## config.mk

```make
export PLATFORM = ihp-sg13g2
export DESIGN_NAME = pattern_scan_ctrl
export DESIGN_NICKNAME = d
export VERILOG_FILES = /design/src/rtl/pattern_scan_pkg.sv /design/src/rtl/pattern_hist.sv /design/src/rtl/pattern_scan_ctrl.sv
export SDC_FILE = /design/constraint.sdc
export NUM_CORES = 1
export LEC_CHECK = 0
export BUFFER_PORTS_ARGS = -buffer_cell sg13g2_buf_2
export CORE_MARGIN = 20
export CORE_UTILIZATION = 50
export CTS_CLUSTER_SIZE = 6
export DETAILED_ROUTE_END_ITERATION = 8
export GPL_TIMING_DRIVEN = 0
export PLACE_DENSITY = 0.77
export SYNTH_ARGS = -nofsm -noshare
export SYNTH_HDL_FRONTEND = slang
export SYNTH_SLANG_ARGS = --single-unit
```

## constraint.sdc

```tcl
create_clock -name clk -period 1.5 [get_ports clk]
set_clock_uncertainty 0.2 [all_clocks]
set_input_delay 0.075 -clock clk [delete_from_list [all_inputs] [get_ports clk]]
set_output_delay 0.075 -clock clk [all_outputs]
set_load 0.03 [all_outputs]
```

## src/rtl/pattern_scan_pkg.sv

```systemverilog
// ============================================================================
// Module   : pattern_scan_pkg
// Brief    : Shared FSM encoding and default geometry for the pattern scanner.
// Revision : 1.0
// ============================================================================
`default_nettype none

package pattern_scan_pkg;

  localparam logic [1:0] c_st_idle  = 2'b00;
  localparam logic [1:0] c_st_shift = 2'b01;
  localparam logic [1:0] c_st_done  = 2'b10;

  localparam int c_def_word_w = 8;
  localparam int c_def_pat_w  = 4;
  localparam int c_def_cnt_w  = 4;

endpackage

`default_nettype wire

```

## src/rtl/pattern_hist.sv

```systemverilog
// ============================================================================
// Module   : pattern_hist
// Brief    : Serial history register, valid-bit counter and pattern compare
//            with a Mealy hit output. PATTERN_SCAN_OVERLAP_EN keeps the valid
//            count after a hit so matches may share bits.
// Revision : 1.0
// ============================================================================
`default_nettype none

module pattern_hist
  import pattern_scan_pkg::*;
#(
  parameter int PAT_W = c_def_pat_w
) (
  input  logic             clk,
  input  logic             reset,
  input  logic             clear,
  input  logic             bit_en,
  input  logic             bit_in,
  input  logic [PAT_W-1:0] pat,
  output logic             hit
);

  localparam int                  c_vcnt_w = $clog2(PAT_W + 1);
  localparam logic [c_vcnt_w-1:0] c_full   = c_vcnt_w'(PAT_W);

  logic [PAT_W-1:0]    r_hist;
  logic [PAT_W-1:0]    w_hist_next;
  logic [c_vcnt_w-1:0] r_vcnt;
  logic [c_vcnt_w-1:0] w_vcnt_inc;
  logic [c_vcnt_w-1:0] w_vcnt_next;

  generate
    if (PAT_W == 1) begin : g_single
      assign w_hist_next = bit_in;
    end else begin : g_multi
      assign w_hist_next = {r_hist[PAT_W-2:0], bit_in};
    end
  endgenerate

  assign w_vcnt_inc = (r_vcnt == c_full) ? c_full : r_vcnt + 1'b1;
  assign hit        = bit_en && (w_vcnt_inc == c_full) && (w_hist_next == pat);

`ifdef PATTERN_SCAN_OVERLAP_EN
  assign w_vcnt_next = w_vcnt_inc;
`else
  // Restart the fill after a hit so no bit contributes to two matches.
  assign w_vcnt_next = hit ? '0 : w_vcnt_inc;
`endif

  always_ff @(posedge clk or negedge reset) begin
    if (!reset) begin
      r_hist <= '0;
      r_vcnt <= '0;
    end else if (clear) begin
      r_hist <= '0;
      r_vcnt <= '0;
    end else if (bit_en) begin
      r_hist <= w_hist_next;
      r_vcnt <= w_vcnt_next;
    end
  end

endmodule

`default_nettype wire

```

## src/rtl/pattern_scan_ctrl.sv

```systemverilog
// ============================================================================
// Module   : pattern_scan_ctrl
// Brief    : Accepts words over valid/ready, streams them MSB-first through
//            pattern_hist and counts matches per word (saturating, sticky
//            overflow). Build option: PATTERN_SCAN_OVERLAP_EN.
// Revision : 1.0
// ============================================================================
`default_nettype none

module pattern_scan_ctrl
  import pattern_scan_pkg::*;
#(
  parameter int WORD_W = c_def_word_w,
  parameter int PAT_W  = c_def_pat_w,
  parameter int CNT_W  = c_def_cnt_w
) (
  input  logic              clk,
  input  logic              reset,
  input  logic              in_valid,
  output logic              in_ready,
  input  logic [WORD_W-1:0] in_word,
  input  logic [PAT_W-1:0]  pat,
  output logic              busy,
  output logic              match,
  output logic              done,
  output logic [CNT_W-1:0]  match_cnt,
  output logic              cnt_ovf
);

  generate
    if (PAT_W < 1 || PAT_W > WORD_W) begin : g_bad_pat_w
      $error("pattern_scan_ctrl: PAT_W must satisfy 1 <= PAT_W <= WORD_W");
    end
  endgenerate

  localparam int                  c_idx_w    = (WORD_W > 1) ? $clog2(WORD_W) : 1;
  localparam logic [c_idx_w-1:0]  c_idx_last = c_idx_w'(WORD_W - 1);
  localparam logic [CNT_W-1:0]    c_cnt_max  = '1;

  logic [1:0]         r_state;
  logic [WORD_W-1:0]  r_word;
  logic [PAT_W-1:0]   r_pat;
  logic [c_idx_w-1:0] r_idx;
  logic [CNT_W-1:0]   r_cnt;
  logic               r_ovf;
  logic               w_accept;
  logic               w_shift;
  logic               w_hit;

  assign w_accept  = (r_state == c_st_idle) && in_valid;
  assign w_shift   = (r_state == c_st_shift);

  assign in_ready  = (r_state == c_st_idle);
  assign busy      = w_shift;
  assign done      = (r_state == c_st_done);
  assign match     = w_hit;
  assign match_cnt = r_cnt;
  assign cnt_ovf   = r_ovf;

  pattern_hist #(
    .PAT_W (PAT_W)
  ) u_hist (
    .clk    (clk),
    .reset  (reset),
    .clear  (w_accept),
    .bit_en (w_shift),
    .bit_in (r_word[r_idx]),
    .pat    (r_pat),
    .hit    (w_hit)
  );

  always_ff @(posedge clk or negedge reset) begin
    if (!reset) begin
      r_state <= c_st_idle;
      r_word  <= '0;
      r_pat   <= '0;
      r_idx   <= '0;
      r_cnt   <= '0;
      r_ovf   <= 1'b0;
    end else begin
      case (r_state)
        c_st_idle: begin
          if (in_valid) begin
            r_word  <= in_word;
            r_pat   <= pat;
            r_idx   <= c_idx_last;
            r_cnt   <= '0;
            r_ovf   <= 1'b0;
            r_state <= c_st_shift;
          end
        end
        c_st_shift: begin
          if (w_hit) begin
            if (r_cnt == c_cnt_max) r_ovf <= 1'b1;
            else                    r_cnt <= r_cnt + 1'b1;
          end
          if (r_idx == '0) r_state <= c_st_done;
          else             r_idx   <= r_idx - 1'b1;
        end
        c_st_done: r_state <= c_st_idle;
        default:   r_state <= c_st_idle;
      endcase
    end
  end

endmodule

`default_nettype wire

```

==> run summary, run 1 <==
Status -> complete, but fails checks
Failing checks -> setup timing
Max_slew headroom -> 90.21%
H-tree levels -> 2
Maxcap violations -> 0
Die area -> 0.01224 mm^2
Static leakage -> 107.8 nW
Predominant post-synthesis flop cell -> dfrbpq_1
Area after DPL -> 0.002754 mm^2
Clk pwr share -> 9.3%
Synth Net Count -> 140
Initial antenna violation count -> 0
GRT overflow -> 0
Core ar. -> 0.004503 mm^2
CP max-delay cell -> dfrbpq_2
First-pass GRT wire length -> 6890 um
Most common cell after layout, fill and taps aside -> dfrbpq_1
TritonCTS buffer count -> 5
Tmin final -> 1521 ps
Xor-xnor portion of the synthesized cell area -> 4.073%
Seq/Total Area, Yosys -> 54.98%
Setup slack at placement -> -63.64 ps
Std cell rows -> 17
Worst setup margin -> -21.09 ps
Synth Cell Area -> 0.002495 mm^2
CP max stage delay -> 220 ps
Final Setup Violations -> 1
Synth Register Bits -> 28
Fillcell total -> 208
Type of origin of the critical path -> register
Clk Latency, worst-skew pair -> 190 ps
Least-Margin Pin Slew -> 245.6 ps
Pre-antenna DRT Iters -> 4
CTS max path bufs -> 2
Clock slew at reported path FFs -> 50 ps
DR iter-0 viols -> 117
CP max FO -> 6
NumNets Final -> 197
Peak supply drop -> 0.005126 V
Total track usage -> 5.106%
Synthesis-to-finish area growth -> 25.24%
Commonest non-fill, non-tap cells in the layout -> 27 x dfrbpq_1, 25 x buf_2, 14 x o21ai_1, 13 x buf_1, 13 x dlygate4sd3_1
Worst Setup End Kind -> primary output
Final worst-path cycle share -> 101.4%
Count of different cell masters after synthesis -> 28
Routed WL -> 4598 um
Vias in the first global route -> 1038
IO Count -> 24
Root Driver -> buf_4
Worst path top cell family by delay -> multiplexers
CP Data Required Time -> 1220 ps
Post-route cell area -> 0.003124 mm^2
Reg2Reg Setup Slack -> 10 ps
Hold Path Class -> in -> async
Compound-gate portion of the synthesized area -> 8.435%
Max-fanout violation count -> 0
ANT nets after route -> 0
RD Place Congestion -> 0.5023
Average size of a mapped cell -> 19.96 um^2
Largest net degree at the start of global routing -> 9
Post-route DRC -> 0
Internal Pwr Total -> 0.002099 W
Synth warnings -> 1
Vias per inst -> 6.133
Ant diodes -> 0
Slew Limit Fails -> 0
RSZ-0062 raised after global routing -> true
CTS tree -> built
Clock Sinks -> 28
Simple-gate area share of the yosys netlist -> 15.42%
Worst EP arrival -> 1250 ps
Comb power frac -> 35.9%
DR WL Metal3 -> 1676 um
Vias -> 1104
Seq pwr share -> 54.8%
Num tapcells -> 0
Critical path buffers and inverters -> 3
Mux share of post-synthesis cell area -> 12.58%
Net Switching -> 0.0008107 W
Initial Utilization -> 55.40%
Die Wd -> 110.6 um
Metal4 routed WL -> 109 um
Switching part of the total -> 27.87%
Cell count after synthesis -> 125
Routed length per instance -> 25.54 um
PortBufs -> 23
Final hold vios -> 0
Wire length on Metal2 -> 2812 um
Critical path class -> reg -> out
Final hold slack -> 66.83 ps
Share of cells above drive strength 1 -> 22.22%
Dpl hpwl -> 3273 um
Fmax -> 0.6574 GHz
Die Y -> 110.6 um
Pwr dens -> 931.2 mW/mm^2
Largest family of logic cells by synthesized area -> simple AND/OR/NAND/NOR gates
Worst path cell trace -> buf_16, mux4_1, mux2_2, xnor2_1, nand2_2, inv_2, buf_8
[cell families after synthesis]
family                    after synthesis
and+or+nand+nor                        41
DFF                                    28
AOI/OAI and AO/OA                      22
muxes                                  15
buffers and inverters                  12
xor gates and xnor gates                7
[layout make-up]
type	count	area (um^2)	share of cell area (%)
Sequential cell	28	1374	43.96
Multi-Input combinational cell	85	1016	32.52
Timing Repair Buffer	51	555.2	17.77
Clock buffer	5	72.58	2.323
Buffer	3	61.69	1.974
Inverter	8	45.36	1.452
[power by group through the flow]
stage / Sequential [W] / Combinational (W) / Clock (W)
after floorplan: 0.00156 / 0.000707 / 0
after global placement: 0.00158 / 0.000850 / 0
after detailed placement: 0.00160 / 0.000905 / 0
after CTS: 0.00159 / 0.00100 / 0.000275
after global routing: 0.00162 / 0.00113 / 0.000299
final: 0.00159 / 0.00104 / 0.000272
[cell usage after synthesis (4+ instances only)]
master	n	area share, %
dfrbpq_1	28	55
mux2_1	12	8.7
nand3_1	5	1.8
o21ai_1	14	5.1
inv_1	8	1.7
nor2_1	5	1.5
xor2_1	5	2.9
and2_1	4	1.5
nand2_1	10	2.9
a21oi_1	5	1.8
nor3_1	4	1.5
[repair_timing]
item                                    in CTS  in global routing
gates resized for setup                      6                  1
hold buffers                                13                  0
hold endpoints to repair                    14                  0
endpoints found under the setup margin      12                 13
setup buffers                                3                  5
pin swaps                                    2                  3
[worst register-to-register path: cells and delay by family, from the launching register on]
family | cells | stage delay, ps
and+or+nand+nor | 1 | 110
DFF | 1 | 220
xor gates and xnor gates | 1 | 140
buffers and inverters | 2 | 200
muxes | 2 | 380
AOI/OAI and AO/OA | 1 | 100
[state kept, by name (all words and copies together), names as in the netlist]
register,count
u_hist.r_hist,3
r_pat,4
r_idx,3
r_word,8
match_cnt,4
u_hist.r_vcnt,3
cnt_ovf,1
r_state,2
[stage by stage]
stage	cells	setup TNS, ps	power [W]	utilization, %
floorplan	125	0	0.002263	-
global placement	148	0	0.002432	60.03
CTS	176	0	0.002871	68.53
detailed placement	155	-451.0	0.002506	61.16
finish	180	-21.09	0.002909	69.38
global route	180	-96.58	0.003048	69.38
[metal layers]
layer / GRT usage [%] / vias to the layer above / part of all wire, %
Metal1: - / 572 / -
Metal2: 14.95 / 512 / 61
Metal3: 6.592 / 20 / 36
Metal4: 0 / 0 / 2.4
Metal5: 0 / - / 0
[path summary, 6_finish.rpt]
| check | startpoint | endpoint | depth (start not counted) |
|---|---|---|---|
| setup reg to reg | r_idx[2] | match_cnt[3] | 7 |
| max in group asynchronous | reset | r_word[7] | 3 |
| hold / removal | reset | match_cnt[3] | 2 |
| setup / recovery | r_idx[2] | match | 7 |
| min in group clk | u_hist.r_hist[0] | u_hist.r_hist[0] | 2 |
| hold reg to reg | u_hist.r_hist[0] | u_hist.r_hist[0] | 2 |
Power figures use the tool's default switching activity.
==> run 2, diff against run 1 <==
Settings changed: SETUP_SLACK_MARGIN set to 0.5.
==> run 2 against run 1 <==
Effect of this change: the flow now finishes without violations; first-iteration DRC count decreased by 55%; largest power group unchanged; via count fell by 1.1%; die area unchanged; non-clock buffer count grew 10; core utilization up 7.4 points; routed wire length down 3.6%.
==> run summary, run 2 (synthesis gave the netlist of run 1 again) <==
Core ar. -> 0.004503 mm^2 (unchanged)
CTS max path bufs -> 2 (unchanged)
Start of the worst register-to-register path -> r_idx[2]
TNS Setup -> 0 ps (+21.09 ps)
Dpl hpwl -> 3084 um (-5.8%)
Clock Sinks -> 28 (unchanged)
Fmax -> 0.6836 GHz (+4.0%)
Die area -> 0.01224 mm^2 (unchanged)
Worst Setup End Kind -> register
Routed WL -> 4434 um (-3.6%)
Synthesis-to-finish area growth -> 38.62%
Final Total Pwr -> 0.003295 W (+13%)
Vias per inst -> 5.658 (-7.7%)
Initial antenna violation count -> 0 (unchanged)
Final core occ -> 76.79% (+7.4 points)
Static leakage -> 101.1 nW (-6.2%)
Switching part of the total -> 26.96% (-0.91 points)
Max_slew headroom -> 89.96% (-0.24 points)
Vias -> 1092 (-1.1%)
Reg2Reg Setup Slack -> 40 ps (+30 ps)
Clock slew at reported path FFs -> 50 ps (about the same)
Routed length per instance -> 22.97 um (-10%)
Clk pwr share -> 9.3% (about the same)
TritonCTS buffer count -> 5 (unchanged)
Internal Pwr Total -> 0.002407 W (+15%)
Ant diodes -> 0 (unchanged)
RSZ-0062 raised after global routing -> true
ANT nets after route -> 0 (unchanged)
GRT overflow -> 0 (unchanged)
Final Setup Violations -> 0 (-1)
Least-Margin Pin Slew -> 251.6 ps (+6.083 ps)
Type of origin of the critical path -> register
Post-route cell area -> 0.003458 mm^2 (+11%)
CP max FO -> 7 (+1)
Vias in the first global route -> 1170 (+13%)
Num tapcells -> 0 (unchanged)
Largest register FFs -> 8 (unchanged)
CP Data Required Time -> 1370 ps (+150 ps)
Non-filler cells, final -> 193 (+7.2%)
NumNets Final -> 207 (+5.1%)
Placed Instances -> 155 (unchanged)
Final hold vios -> 0 (unchanged)
FF-to-FF path depth -> 7 (unchanged)
Most common cell after layout, fill and taps aside -> dfrbpq_1
Max-fanout violation count -> 0 (unchanged)
Clk Latency, worst-skew pair -> 200 ps (about the same)
PortBufs -> 23 (unchanged)
Maxcap violations -> 0 (unchanged)
Std cell rows -> 17 (unchanged)
Worst EP arrival -> 1330 ps (+80 ps)
Net Switching -> 0.0008882 W (+9.6%)
RD Place Congestion -> 0.4994 (-0.58%)
Most flop-heavy register -> r_word
DR iter-0 viols -> 53 (-55%)
First-pass GRT wire length -> 6861 um (-0.42%)
Peak supply drop -> 0.004016 V (-22%)
Commonest non-fill, non-tap cells in the layout -> 26 x dfrbpq_1, 22 x buf_2, 19 x buf_1, 14 x o21ai_1, 13 x dlygate4sd3_1
CTS tree -> built
IO Count -> 24 (unchanged)
Critical path class -> reg -> reg
Die Y -> 110.6 um (unchanged)
Hold Path Class -> in -> async
Post-route DRC -> 0 (unchanged)
Pre-antenna DRT Iters -> 4 (unchanged)
Slew Limit Fails -> 0 (unchanged)
Die Wd -> 110.6 um (unchanged)
R2R Path End -> match_cnt[0]
Seq pwr share -> 48.4% (-6.4 points)
Share of cells above drive strength 1 -> 29.53% (+7.3 points)
Pwr dens -> 952.8 mW/mm^2 (+2.3%)
Comb power frac -> 42.4% (+6.5 points)
Initial Utilization -> 55.40% (unchanged)
Largest net degree at the start of global routing -> 9 (unchanged)
Final worst-path cycle share -> 97.52% (-3.9 points)
Total track usage -> 5.064% (-0.042 points)
Area after DPL -> 0.002816 mm^2 (+2.2%)
Root Driver -> buf_4
H-tree levels -> 2 (unchanged)
Status -> finished clean
Tmin final -> 1463 ps (-58.26 ps)
## run 2: cell types whose count changed in the layout (fill, tap and decap cells not counted), sizes merged
cell and delta:
buf +13
## run 2: final cells by class
class	instances	area (um^2)
fill	156	1045
inverter	8	48.99
multi-input combinational	85	1058
sequential	28	1375
timing repair buffer	60	743.9
buffer	4	137.9
clock buffer	8	94.35
## run 2: worst max-delay path by stage
stage,from,to,depth (start not counted)
after global placement,r_idx[2],match_cnt[1],6
after floorplan,r_idx[2],match_cnt[1],6
final,r_idx[2],match_cnt[0],7
after CTS,r_idx[2],match,7
after detailed placement,r_idx[2],match_cnt[1],6
after global routing,r_idx[2],match_cnt[0],7
## run 2: metal layers
metal	part of all wire, %	GRT usage [%]	routed length, um
Metal2	56	12.84	2462
Metal4	1.6	0	72
Metal5	0	0	0
Metal3	43	8.028	1899
## run 2: worst max-delay path, cell delays in order (launching register included)
cell	delay, ps
dfrbpq_2	210
buf_16	80
mux4_1	220
mux2_2	160
xor2_1	210
buf_1	130
o21ai_1	70
o21ai_1	60
## run 2: repair_timing
| item | 4_1_cts | 5_1_grt |
|---|---|---|
| setup buffers | 12 | 5 |
| hold endpoints to repair | 14 | 0 |
| resized for setup | 11 | 22 |
| pin swaps | 9 | 7 |
| setup endpoints to repair | 25 | 25 |
| hold buffers | 13 | 0 |
## run 2: power groups by stage
stage                     Clock, W  Combinational (W)  Sequential, W
after floorplan                  0           0.000751        0.00156
after global placement           0           0.000892        0.00159
after detailed placement         0           0.000934        0.00160
after CTS                 0.000316            0.00114        0.00159
after global routing      0.000341            0.00152        0.00162
final                     0.000305            0.00140        0.00159
## run 2: per-stage QoR
stage	hold slack [ps]	setup WS (ps)
global route	27.14	-41.02
CTS	27.26	23.72
global placement	63.25	68.10
finish	34.21	37.18
floorplan	-27.99	156.7
detailed placement	66.95	22.56
==> run 3, diff against run 2 <==
Settings changed: PLACE_DENSITY 0.77 to 0.74.
Clock period 1.5 ns to 1.6 ns, I/O delays scaled along.
==> run 3 against run 2 <==
Effect of this change: global-route usage is 0.47 points higher; combinational power decreased by 19%; clock power down 8.5%; critical path type is now reg -> out; largest cell class unchanged; highest routed layer unchanged.
==> run summary, run 3 (synthesis gave the netlist of run 1 again) <==
Fmax -> 0.6867 GHz
Metal4 Track Usage GR -> 0.3131% (+0.31 points)
Dpl hpwl -> 3285 um (+6.5%)
CTS max path bufs -> 2 (unchanged)
Vias per inst -> 5.922 (+4.7%)
FF-to-FF path depth -> 7 (unchanged)
Reg2Reg Setup Slack -> 150 ps (+110 ps)
RSZ-0062 raised after global routing -> true
R2R Path End -> match_cnt[3]
TritonCTS buffer count -> 5 (unchanged)
RD Place Congestion -> 0.5134 (+2.8%)
Routed WL -> 4664 um (+5.2%)
Std cell rows -> 17 (unchanged)
Setup slack at placement -> 118.4 ps (+95.84 ps)
Num tapcells -> 0 (unchanged)
Fillcell total -> 181 (+16%)
Synthesis-to-finish area growth -> 33.24%
Area after DPL -> 0.002821 mm^2 (+0.19%)
Min-delay src -> in_valid
GRT overflow -> 0 (unchanged)
CP Data Required Time -> 1320 ps (-50 ps)
Final hold vios -> 0 (unchanged)
Die area -> 0.01224 mm^2 (unchanged)
Vias in the first global route -> 1169 (-0.085%)
Clock Sinks -> 28 (unchanged)
Pre-antenna DRT Iters -> 4 (unchanged)
Peak supply drop -> 0.009390 V (+130%)
Post-route cell area -> 0.003324 mm^2 (-3.9%)
Clk Latency, worst-skew pair -> 190 ps (about the same)
Root Driver -> buf_4
Static leakage -> 103.3 nW (+2.1%)
Busiest layer in global routing -> Metal2
GRT Metal2 Usage -> 13.74% (+0.90 points)
Reg area -> 0.001375 mm^2 (unchanged)
Initial antenna violation count -> 0 (unchanged)
Share of cells above drive strength 1 -> 25.00% (-4.5 points)
Most flop-heavy register -> r_word
Vias -> 1137 (+4.1%)
ANT nets after route -> 0 (unchanged)
Type of origin of the critical path -> register
Worst EP arrival -> 1180 ps (-150 ps)
IO Count -> 24 (unchanged)
H-tree levels -> 2 (unchanged)
Final Total Pwr -> 0.002919 W (-11%)
NumNets Final -> 206 (-0.48%)
Final Setup Violations -> 0 (unchanged)
Tmin final -> 1456 ps
Die Wd -> 110.6 um (unchanged)
Routed length per instance -> 24.29 um (+5.7%)
TNS Setup -> 0 ps (unchanged)
Max-fanout violation count -> 0 (unchanged)
Total track usage -> 5.535% (+0.47 points)
Commonest non-fill, non-tap cells in the layout -> 26 x dfrbpq_1, 24 x buf_2, 20 x buf_1, 14 x o21ai_1, 14 x dlygate4sd3_1
Status -> finished clean
PortBufs -> 23 (unchanged)
CTS tree -> built
DR iter-0 viols -> 43 (-19%)
Start of the worst register-to-register path -> r_idx[2]
Maxcap violations -> 0 (unchanged)
Hold Path Class -> in -> reg
Ant diodes -> 0 (unchanged)
Multi-input gate area -> 0.001034 mm^2 (-2.2%)
Die Y -> 110.6 um (unchanged)
Final worst-path cycle share -> 91.02%
Worst setup margin -> 143.7 ps (+106.5 ps)
Worst hold path depth -> 5
Initial Utilization -> 55.40% (unchanged)
Post-route DRC -> 0 (unchanged)
Clock slew at reported path FFs -> 50 ps (about the same)
Pwr dens -> 878.1 mW/mm^2 (-7.8%)
Slew Limit Fails -> 0 (unchanged)
Critical path class -> reg -> out
CP max FO -> 3 (-4)
Grt Metal3 use -> 8.761% (+0.73 points)
Most common cell after layout, fill and taps aside -> dfrbpq_1
Core ar. -> 0.004503 mm^2 (unchanged)
Hold Path End -> u_hist.r_vcnt[2]
Least-Margin Pin Slew -> 246.0 ps (-5.607 ps)
Largest net degree at the start of global routing -> 9 (unchanged)
Max_slew headroom -> 90.19% (+0.22 points)
First-pass GRT wire length -> 7466 um (+8.8%)
Worst Setup End Kind -> primary output
Largest register FFs -> 8 (unchanged)
==> run 3: changes by cell type in the layout (fill, tap and decap cells not counted), sizes merged <==
cell | before | now
buf | 59 | 57
dlygate4sd3 | 13 | 14
==> run 3: what timing repair did <==
item,4_1_cts,5_1_grt
endpoints found under the setup margin,23,25
setup buffers,13,1
hold buffers,14,0
pin swaps,11,4
endpoints found under the hold margin,15,0
resized for setup,12,3
==> run 3: layout make-up <==
class / count / share of cell area [%]
buffer: 4 / 3.712
clock buffer: 8 / 2.838
inverter: 8 / 1.365
multi-input combinational: 85 / 31.11
sequential: 28 / 41.38
timing repair buffer: 59 / 19.60
==> run 3: metal layers <==
layer | vias to the layer above | routed length [um]
Metal3 | 34 | 1998
Metal4 | 0 | 124
Metal2 | 506 | 2541
Metal5 | - | 0
Metal1 | 597 | -
==> run 3: stage by stage <==
stage | cells | utilization [%] | hold slack [ps]
2_1_floorplan | 125 | - | -22.99
3_3_place_gp | 148 | 61.36 | 67.99
3_5_place_dp | 156 | 62.65 | 69.41
4_1_cts | 191 | 73.25 | 67.98
5_1_grt | 192 | 73.81 | 77.85
6_report | 192 | 73.81 | 72.32
==> run 3: how the worst max path moves through the flow <==
stage | startpoint | to | slack, ps | depth (start not counted)
6_report | r_idx[2] | match | 140 | 7
5_1_grt | r_idx[2] | match | 70 | 7
4_1_cts | r_idx[2] | match | 140 | 7
3_5_place_dp | r_state[1] | match_cnt[1] | 120 | 6
3_3_place_gp | r_idx[2] | match_cnt[1] | 170 | 6
2_1_floorplan | r_idx[2] | match_cnt[1] | 260 | 6
==> run 3: power by group <==
part	switching, W	internal [W]	total [W]
combinational	0.000509	0.000634	0.00114
sequential	0.000157	0.00134	0.00150
clock	0.000143	0.000137	0.000279
total	0.000808	0.00211	0.00292
==> run 3: critical path, stage by stage (launching register included) <==
cell      delay [ps]
dfrbpq_2         210
buf_16            80
mux4_1           210
mux2_2           150
xnor2_1          130
nand2_2           80
inv_2             40
buf_8             80
